--- src/rtl/mux_selftest_ctrl.sv ---
// Built-in self-test sequencer for a 2:1 mux with a 9-wire observation bus.
// Walks all eight {I0,I1,S} vectors, compares against a golden bus, accumulates a fault mask.
module mux_selftest_ctrl #(
    parameter int unsigned SETTLE_CYCLES = 2,
    parameter bit          STOP_ON_FAIL  = 1'b0
) (
    input  logic       clk_i,
    input  logic       rst_i,
    input  logic       start_i,
    input  logic [8:0] dut_out_i,
    output logic       dut_i0_o,
    output logic       dut_i1_o,
    output logic       dut_s_o,
    output logic       busy_o,
    output logic       done_o,
    output logic       pass_o,
    output logic [8:0] fail_mask_o,
    output logic [2:0] first_fail_vec_o,
    output logic [2:0] vec_idx_o
);

    typedef enum logic [1:0] {
        S_IDLE,
        S_WAIT,
        S_CHECK,
        S_DONE
    } state_e;

    localparam logic [3:0] SETTLE_LD = 4'(SETTLE_CYCLES);

    state_e     state_q;
    logic [2:0] vec_q;
    logic [3:0] cnt_q;
    logic       busy_q;
    logic       done_q;
    logic       pass_q;
    logic [8:0] fail_mask_q;
    logic [2:0] first_fail_q;

    logic [8:0] golden;
    logic [8:0] mism;
    logic [8:0] fail_mask_d;
    logic       any_mism;
    logic       stop_now;

    // Golden bus for the vector on the stimulus pins: {I0,I1,S} = vec_q[2:0].
    always_comb begin
        golden      = '0;
        golden[0]   = vec_q[2];
        golden[1]   = vec_q[1];
        golden[2]   = vec_q[0];
        golden[3]   = vec_q[0];
        golden[4]   = vec_q[0];
        golden[5]   = ~vec_q[0];
        golden[6]   = vec_q[1] & vec_q[0];
        golden[7]   = vec_q[2] & ~vec_q[0];
        golden[8]   = golden[6] | golden[7];
        mism        = dut_out_i ^ golden;
        any_mism    = |mism;
        fail_mask_d = fail_mask_q | mism;
        stop_now    = (vec_q == 3'd7) || (STOP_ON_FAIL && any_mism);
    end

    always_ff @(posedge clk_i or posedge rst_i) begin
        if (rst_i) begin
            state_q      <= S_IDLE;
            vec_q        <= '0;
            cnt_q        <= '0;
            busy_q       <= 1'b0;
            done_q       <= 1'b0;
            pass_q       <= 1'b0;
            fail_mask_q  <= '0;
            first_fail_q <= '0;
        end else begin
            done_q <= 1'b0;
            case (state_q)
                S_IDLE: begin
                    if (start_i) begin
                        fail_mask_q  <= '0;
                        pass_q       <= 1'b0;
                        first_fail_q <= '0;
                        cnt_q        <= SETTLE_LD;
                        busy_q       <= 1'b1;
                        state_q      <= S_WAIT;
                    end
                end
                S_WAIT: begin
                    if (cnt_q == 4'd1) begin
                        state_q <= S_CHECK;
                    end else begin
                        cnt_q <= cnt_q - 4'd1;
                    end
                end
                S_CHECK: begin
                    fail_mask_q <= fail_mask_d;
                    // An all-zero mask so far means this is the first failing vector.
                    if (any_mism && (fail_mask_q == '0)) begin
                        first_fail_q <= vec_q;
                    end
                    if (stop_now) begin
                        done_q  <= 1'b1;
                        pass_q  <= (fail_mask_d == '0);
                        state_q <= S_DONE;
                    end else begin
                        vec_q   <= vec_q + 3'd1;
                        cnt_q   <= SETTLE_LD;
                        state_q <= S_WAIT;
                    end
                end
                S_DONE: begin
                    vec_q   <= '0;
                    busy_q  <= 1'b0;
                    state_q <= S_IDLE;
                end
                default: state_q <= S_IDLE;
            endcase
        end
    end

    assign dut_i0_o         = vec_q[2];
    assign dut_i1_o         = vec_q[1];
    assign dut_s_o          = vec_q[0];
    assign busy_o           = busy_q;
    assign done_o           = done_q;
    assign pass_o           = pass_q;
    assign fail_mask_o      = fail_mask_q;
    assign first_fail_vec_o = first_fail_q;
    assign vec_idx_o        = vec_q;

endmodule

--- config.mk ---
export PLATFORM = ihp-sg13g2
export DESIGN_NAME = mux_selftest_ctrl
export DESIGN_NICKNAME = d
export VERILOG_FILES = /design/src/rtl/mux_selftest_ctrl.sv
export SDC_FILE = /design/constraint.sdc
export NUM_CORES = 1
export LEC_CHECK = 0
export BUFFER_PORTS_ARGS = -buffer_cell sg13g2_buf_4
export CAP_MARGIN = 5
export CORE_ASPECT_RATIO = 1.1
export CORE_MARGIN = 20
export CORE_UTILIZATION = 28
export CTS_CLUSTER_SIZE = 5
export DETAILED_ROUTE_END_ITERATION = 10
export PLACE_DENSITY = 0.59
export SLEW_MARGIN = 25
export SYNTH_ARGS = -nofsm -noshare
export SYNTH_HDL_FRONTEND = slang
export SYNTH_SLANG_ARGS = --single-unit
--- constraint.sdc ---
create_clock -name clk_i -period 0.95 [get_ports clk_i]
set_input_delay 0.095 -clock clk_i [delete_from_list [all_inputs] [get_ports clk_i]]
set_output_delay 0.095 -clock clk_i [all_outputs]
set_load 0.005 [all_outputs]
Yosys cells after proc, flatten, opt, wreduce, memory -nomap -nowiden
Index checks and enable logic that the tools add are counted.
{ "totals": {"wordCells": 65, "inputBits": 12, "reg_bits": 24} }
{ "op_classes": {"n_reduce_logical": 16, "mux": 22, "bitwise": 6, "n_addsub": 2, "eq_ne": 11} }
{ "op_table": {"columns": ["op", "n"], "rows": [
  ["$logic_not 9->1", 2],
  ["$pmux 9 s2", 1],
  ["$mux 4", 3],
  ["$ne 2x2->1 const B", 6],
  ["$pmux 3 s2", 2],
  ["$pmux 4 s3", 1],
  ["$mux 3", 3],
  ["$mux 9", 1],
  ["$or 9x9->9", 1],
  ["$reduce_or 9->1", 1],
  ["$xor 9x9->9", 1],
  ["$pmux 2 s4", 1],
  ["$reduce_and 2->1", 4],
  ["$mux 2", 3],
  ["$reduce_and 3->1", 2],
  ["$reduce_bool 2->1", 3],
  ["$mux 1", 5],
  ["$eq 2x2->1 const B", 2],
  ["$eq 4x1->1 const B", 1],
  ["$pmux 1 s2", 2],
  ["$reduce_and 4->1", 1],
  ["$sub 4x1->4 const B", 1],
  ["$add 3x1->3 const B", 1],
  ["$eq 3x3->1 const B", 1],
  ["other kinds (7)", 8]
]} }

Longest topological paths before layout
Gate-level depths: netlist of run 1.
{ "logic_depth": {"word_depth": 8, "depth_mapped": 6, "depth_no_buf": 5} }

Worst setup path before layout of run 1
No wires, ideal clock.
{ "synth_path": {"path_type": "reg-to-reg", "from": "register vec_q[0] (netlist: vec_idx_o[0])", "to": "register first_fail_q[0] (netlist: first_fail_vec_o[0])", "period_less_slack_ps": 1027, "arrival_time_ps": 909, "t_required_ps": 832, "path_slack_ps": -77, "path_buffers": 1, "path_stages_with_launch": 6, "cell_sequence": "dfrbpq_1 -> buf_8 -> or4_1 -> a221oi_1 -> a22oi_1 -> mux2_1"} }
{ "synth_via": {"elab_chain_cells": 8, "word_cells_on_any_way": 11, "classes_between": "eq/ne (1); mux (2); bitwise (5); reduce/logical (3)"} }
{ "synth_rtl": {"columns": ["element", "line", "rtl"], "rows": [
  ["start, declared", "32", "logic [2:0] vec_q;"],
  ["start signal, assigned", "105", "vec_q <= vec_q + 3'd1;"],
  ["$not 1->1", "54, 56", null],
  ["$and 1x1->1", "56", "golden[7] = vec_q[2] & ~vec_q[0];"],
  ["$or 1x1->1", "57", "golden[8] = golden[6] | golden[7];"],
  ["$xor 9x9->9", "58", "mism = dut_out_i ^ golden;"],
  ["$reduce_or 9->1", "59", "any_mism = |mism;"],
  ["$logic_and 1x1->1", "97", "if (any_mism && (fail_mask_q == '0)) begin"],
  ["$ne 2x2->1 (no line)", null, null],
  ["$reduce_and 3->1 (no line)", null, null],
  ["end signal, assigned", "98", "first_fail_q <= vec_q;"],
  ["end, declared", "38", "logic [2:0] first_fail_q;"]
]} }
Several ways; a longest one is shown, not always the timed one. The select of a mux whose other input is x is not followed.
A chain may end at the register's enable or synchronous reset.

Final worst setup path of run 1
{ "layout_path": {"from": "register vec_q[1] (netlist: vec_idx_o[1])", "to": "register first_fail_q[0] (netlist: first_fail_vec_o[0])"} }
{ "layout_via": {"elab_chain_cells": 7} }
{ "layout_rtl": {"columns": ["element", "line", "rtl"], "rows": [
  ["$and 1x1->1", "55", "golden[6] = vec_q[1] & vec_q[0];"],
  ["$or 1x1->1", "57", null],
  ["$xor 9x9->9 *", "58", null],
  ["$reduce_or 9->1 *", "59", null],
  ["$logic_and 1x1->1 *", "97", null],
  ["$ne 2x2->1 (no line) *", null, null],
  ["$reduce_and 3->1 (no line) *", null, null]
]} }
Mark *: on every way between the ends. The rest lies on a longest branch, timed or not.

==> results of run 1 <==
## repair_timing
item / CTS / global route
resized for setup: 4 / 5
setup endpoints to repair: 12 / 16
setup buffers: 7 / 0
pin swaps: 10 / 8
## per-stage QoR
stage                     util, %  hold slack, ps  TNS, ps  setup WS [ps]
after floorplan                 -             250     -161          -53.5
after global placement       39.1             293     -706           -157
after detailed placement     39.1             295     -727           -151
after CTS                    40.9             158     -609           -103
after global routing         41.0             154    -1130           -167
final                        41.0             168     -511           -101
## Yosys cell counts
library cell  instances
buf_8                 3
a22oi_1               4
nand3_1               1
a21oi_1              16
and4_1                2
nand2b_1              3
nand3b_1              3
and3_1                3
nor3_1                4
and2_1                5
nor2b_1               2
inv_2                 1
a21oi_2               1
or4_1                 2
a221oi_1              4
nor4_1                1
nor2_1               13
buf_4                 2
nand4_1               2
xnor2_1               5
inv_1                 9
mux2_1                3
buf_2                 1
nor2b_2               2
nand2b_2              1
or2_1                 1
buf_1                 5
o21ai_1               9
nand2_1               4
nor4_2                1
xor2_1                7
a21o_1                3
dfrbpq_1             24
## logic make-up (layout without fill, tap and decap cells)
logic type                Yosys count  in the layout  share of synthesized area [%]
muxes                               3              3                           2.19
DFF                                24             24                           47.3
AOI/OAI and AO/OA                  37             37                           15.3
xor gates and xnor gates           12             12                           7.01
buffers and inverters              21            112                           8.11
and+or+nand+nor                    50             50                           20.0
## cell type report
class / count / area, sq um
fill: 548 / 4980
sequential: 24 / 1180
multi-input combinational: 102 / 1130
timing repair buffer: 96 / 1010
clock buffer: 6 / 79.8
inverter: 10 / 56.2
## worst max-delay path, cell delays in order, from the launching register on
cell	delay [ps]
dfrbpq_2	220
xnor2_1	100
nand3b_1	120
a221oi_1	180
a22oi_1	160
mux2_1	160
## flip-flops by register name, indices dropped and copies added (netlist names)
| name | cells |
|---|---|
| pass_o | 1 |
| state_q | 2 |
| cnt_q | 4 |
| vec_idx_o | 3 |
| first_fail_vec_o | 3 |
| done_o | 1 |
| busy_o | 1 |
| fail_mask_o | 9 |
## power breakdown
part	internal, W	switching, W
clock	0.000206	0.000209
sequential	0.00175	0.000122
combinational	0.000730	0.000626
## routing by layer
| metal | GRT usage (%) | part of all wire, % |
|---|---|---|
| Metal3 | 6.16 | 41 |
| Metal2 | 11.7 | 56 |
| Metal4 | 0 | 2.7 |
| Metal5 | 0 | 0 |
## how the worst min path moves through the flow
stage / from / end / depth (start not counted)
final: dut_out_i[4] / fail_mask_o[4] / 4
after global placement: cnt_q[2] / cnt_q[2] / 2
after detailed placement: cnt_q[2] / cnt_q[2] / 2
after global routing: dut_out_i[4] / fail_mask_o[4] / 4
after floorplan: done_o / done_o / 0
after CTS: dut_out_i[4] / fail_mask_o[4] / 4
==> flow_summary.toml, run 1 <==
[layout]
diodes = 0
area.growth.synth_to_final_pct = 39.2
instances_no_fill = 238
final_common_cell = "buf_1"
fin_area_sq_mm = 0.00346
drive_above_1_share_pct = 27.7
final_cell_mix = "buf_1, buf_4, dfrbpq_1"
nets = 251

[timing]
hold_viol_final = 0
skew_ps = 1.71
drv_slew = 0
fmax_ghz = 0.952
rsz0062_at_grt = "yes"
period_share_pct = 111
maxSlewHeadroom_pct = 92.0
drv_fanout = 0
tightest_slew_ps = 202
setup_viol = 7
fin_crit_ps = 1050
setup_ws_ps = -101

[synth]
synthesis.nets = 159
synth_largest_area_cell = "dfrbpq_1"
yosysWarnings = 1
synth.cell_area_sq_mm = 0.00248
ys_ff_latch = 24
synth_area_leaders = "dfrbpq_1, a21oi_1, xor2_1"
yosysTopAreaCellShare_pct = 47.3
synth_area_per_cell_sq_um = 16.9
postSynthCellCount = 147
ys_types = 33
seq_area_frac_synth_pct = 47.3

[place]
place_congestion = 0.495
hpwl_um = 4440
portBuffers = 32
dp.cells = 226
dpl_cell_area_sq_mm = 0.00330

[run_status]
status = "complete, but fails checks"
violations = "negative setup slack"

[clocking]
cts_root_buf = "buf_4"
cts_made_buffers = 5
clk_path_buf_depth = 2
clk_pin_slew_ps = 40
h-tree-depth = 2
cts_num_sinks = 24
tritoncts = "done"
hold_buffers = 0
clk_latency_ps = 190

[drt]
wl_metal3_um = 2230
firstDrtPassIters = 4
wl_per_cell_um = 22.7
viasPerCell = 5.47
routed_wirelength_um = 5400
drtIter0Drc = 56
wl_metal4_um = 144
wl_metal2_um = 3030
num_vias = 1302
ant_nets = 0
drc = 0

[die]
initial_core_util_pct = 29.4
die_h_um = 139
dieArea_sq_mm = 0.0180
die_x_um = 130
ios = 33
rows = 25
tap_cells = 0
core_sq_mm = 0.00844

[power_and_ir_drop]
peakVddDrop_uv = 7000
cellPowerDensity_mw_per_mm2 = 1050
p_total_w = 0.00364
leakagePower_nw = 331

[global_route]
track_usage_pct = 4.26
grt_max_degree = 9
grt_antenna_before_repair = 0
first_global_vias = 1340
grt_pass1_wl_um = 8480
grt-ovfl-total = 0

[critical_path]
r2r-start = "vec_idx_o[1]"
endpoint = "first_fail_vec_o[0]"
cp.arrival_ps = 1130
cp-startpoint = "vec_idx_o[1]"
worst_setup_path_end_kind = "register"
ff2ff_path_depth = 5
cp_data_required_time_ps = 1030
critPathKind = "register to register"
setup.worst_path.start_class = "register"
path_max_fanout = 6
worstReg2RegEnd = "first_fail_vec_o[0]"
rrSetupSlack_ps = -100

[worst_hold_path]
min_path_type = "input pin to register"

[run]
drv_cap = 0
Note: power is estimated with default switching activity, not from simulation.
==> run 2: changes to the inputs <==
--- a/config.mk
+++ b/config.mk
@@ -12,6 +12,7 @@
 export CORE_UTILIZATION = 28
 export CTS_CLUSTER_SIZE = 5
 export DETAILED_ROUTE_END_ITERATION = 10
+export MAX_ROUTING_LAYER = Metal4
 export PLACE_DENSITY = 0.59
 export SLEW_MARGIN = 25
 export SYNTH_ARGS = -nofsm -noshare
==> run 2 against run 1 <==
Effect of this change: sequential power is essentially flat; highest routed layer unchanged; maximum frequency increased by 0.20%; clock skew barely moved; sequential share of layout area did not move; via count is 1.5% lower; worst setup slack improved by 2.1 ps; the run still ends with negative setup slack unresolved; largest cell class unchanged; global-route usage grew 1.7 points.
==> flow_summary.toml, run 2 (same netlist as run 1, synthesis figures left out) <==
[die]
ios = 33
tap_cells = 0
initial_core_util_pct = 29.4
dieArea_sq_mm = 0.0180
rows = 25
core_sq_mm = 0.00844
die_h_um = 139
die_x_um = 130

[drt]
drtIter0Drc = 56
ant_nets = 0
viasPerCell = 5.39
wl_per_cell_um = 22.6
firstDrtPassIters = 4
routed_wirelength_um = 5390
drc = 0
num_vias = 1283

[timing]
rsz0062_at_grt = "yes"
fmax_ghz = 0.954
hold_viol_final = 0
tightest_slew_ps = 202
period_share_pct = 110
fin_crit_ps = 1050
maxSlewHeadroom_pct = 92.0
drv_fanout = 0
skew_ps = 2.11
setup_viol = 8
setup_ws_ps = -98.7
final.setup.tns_ps = -506
drv_slew = 0

[critical_path]
worst_setup_path_end_kind = "register"
r2r-start = "vec_idx_o[1]"
rrSetupSlack_ps = -100
setup.worst_path.start_class = "register"
cp_cell_sequence = "xnor2_1 > nand3b_1 > a221oi_1 > a22oi_1 > mux2_1"
cp_slowest_cell = "dfrbpq_2"
path_delay_family = "compound AO/OA/AOI/OAI gates"
worstReg2RegEnd = "first_fail_vec_o[0]"
path_max_fanout = 6
critPathKind = "register to register"
slowest_delay_ps = 220
cp_data_required_time_ps = 1030
cp.arrival_ps = 1130
ff2ff_path_depth = 5
path_buf_inv = 0

[place]
portBuffers = 32
pre_cts_ws_ps = -151
hpwl_um = 4440
place_congestion = 0.609

[clocking]
h-tree-depth = 2
cts_num_sinks = 24
clk_latency_ps = 190
cts_root_buf = "buf_4"
tritoncts = "done"
clk_pin_slew_ps = 40
cts_made_buffers = 5
clk_path_buf_depth = 2

[power_and_ir_drop]
p_total_w = 0.00364
cellPowerDensity_mw_per_mm2 = 1050
leakagePower_nw = 331
peakVddDrop_uv = 7020

[layout]
utilization_pct = 41.0
fill_cells = 548
final_common_cell = "buf_1"
largest_register_ff_count = 9
drive_above_1_share_pct = 27.7
area.growth.synth_to_final_pct = 39.2
nets = 251
final_cell_mix = "buf_1, buf_4, dfrbpq_1"
diodes = 0

[global_route]
track_usage_pct = 5.97
first_global_vias = 1360
grt_max_degree = 9
grt-ovfl-total = 0
grt_antenna_before_repair = 0
grt_pass1_wl_um = 8520

[worst_hold_path]
min_path_type = "input pin to register"
hold_path.startpoint = "dut_out_i[7]"
hold_end = "fail_mask_o[7]"
worst_hold_path.num_cells = 4

[run]
drv_cap = 0

[run_status]
violations = "negative setup slack"
status = "complete, but fails checks"
[run 2: power breakdown]
group	switching [W]	internal, W
Combinational	0.000626	0.000730
Sequential	0.000121	0.00175
Clock	0.000208	0.000206
Total	0.000956	0.00268
[run 2: worst max path at each step]
stage	startpoint	endpoint	slack [ps]	depth (start not counted)
finish	vec_idx_o[1]	first_fail_vec_o[0]	-100	5
global route	vec_idx_o[2]	first_fail_vec_o[1]	-170	5
CTS	vec_idx_o[1]	first_fail_vec_o[2]	-100	5
detailed placement	fail_mask_o[8]	first_fail_vec_o[1]	-150	4
global placement	fail_mask_o[7]	first_fail_vec_o[1]	-160	4
floorplan	vec_idx_o[2]	first_fail_vec_o[2]	-50	6
[run 2: timing repair]
| action | in CTS | in global routing |
|---|---|---|
| cloned | 0 | 0 |
| hold buffers | 0 | 0 |
| resized for setup | 4 | 5 |
| setup buffers | 7 | 0 |
| pin swaps | 10 | 8 |
| endpoints found under the setup margin | 12 | 16 |
[run 2: layout make-up]
class / instances / area (sq um) / share of cell area [%]
multi-input combinational: 102 / 1130 / 32.8
inverter: 10 / 56.2 / 1.63
sequential: 24 / 1180 / 34.2
timing repair buffer: 96 / 1010 / 29.1
clock buffer: 6 / 79.8 / 2.31
[run 2: worst min-delay path, cell delays in order]
cell	delay [ps]
buf_4	70
xor2_1	60
a22oi_1	70
inv_1	30
[run 2: routing by layer]
metal,vias up,global-route usage (%),wire (um)
Metal3,14,6.11,2210
Metal4,0,0,78
Metal2,557,11.8,3100
Metal1,712,-,-
Metal5,-,-,0
[run 2: through the flow]
step | hold WS (ps) | instances | cell area, sq um
floorplan | 250 | 147 | 2500
global placement | 293 | 226 | 3300
detailed placement | 295 | 226 | 3300
CTS | 158 | 239 | 3450
global route | 154 | 238 | 3460
finish | 166 | 238 | 3460
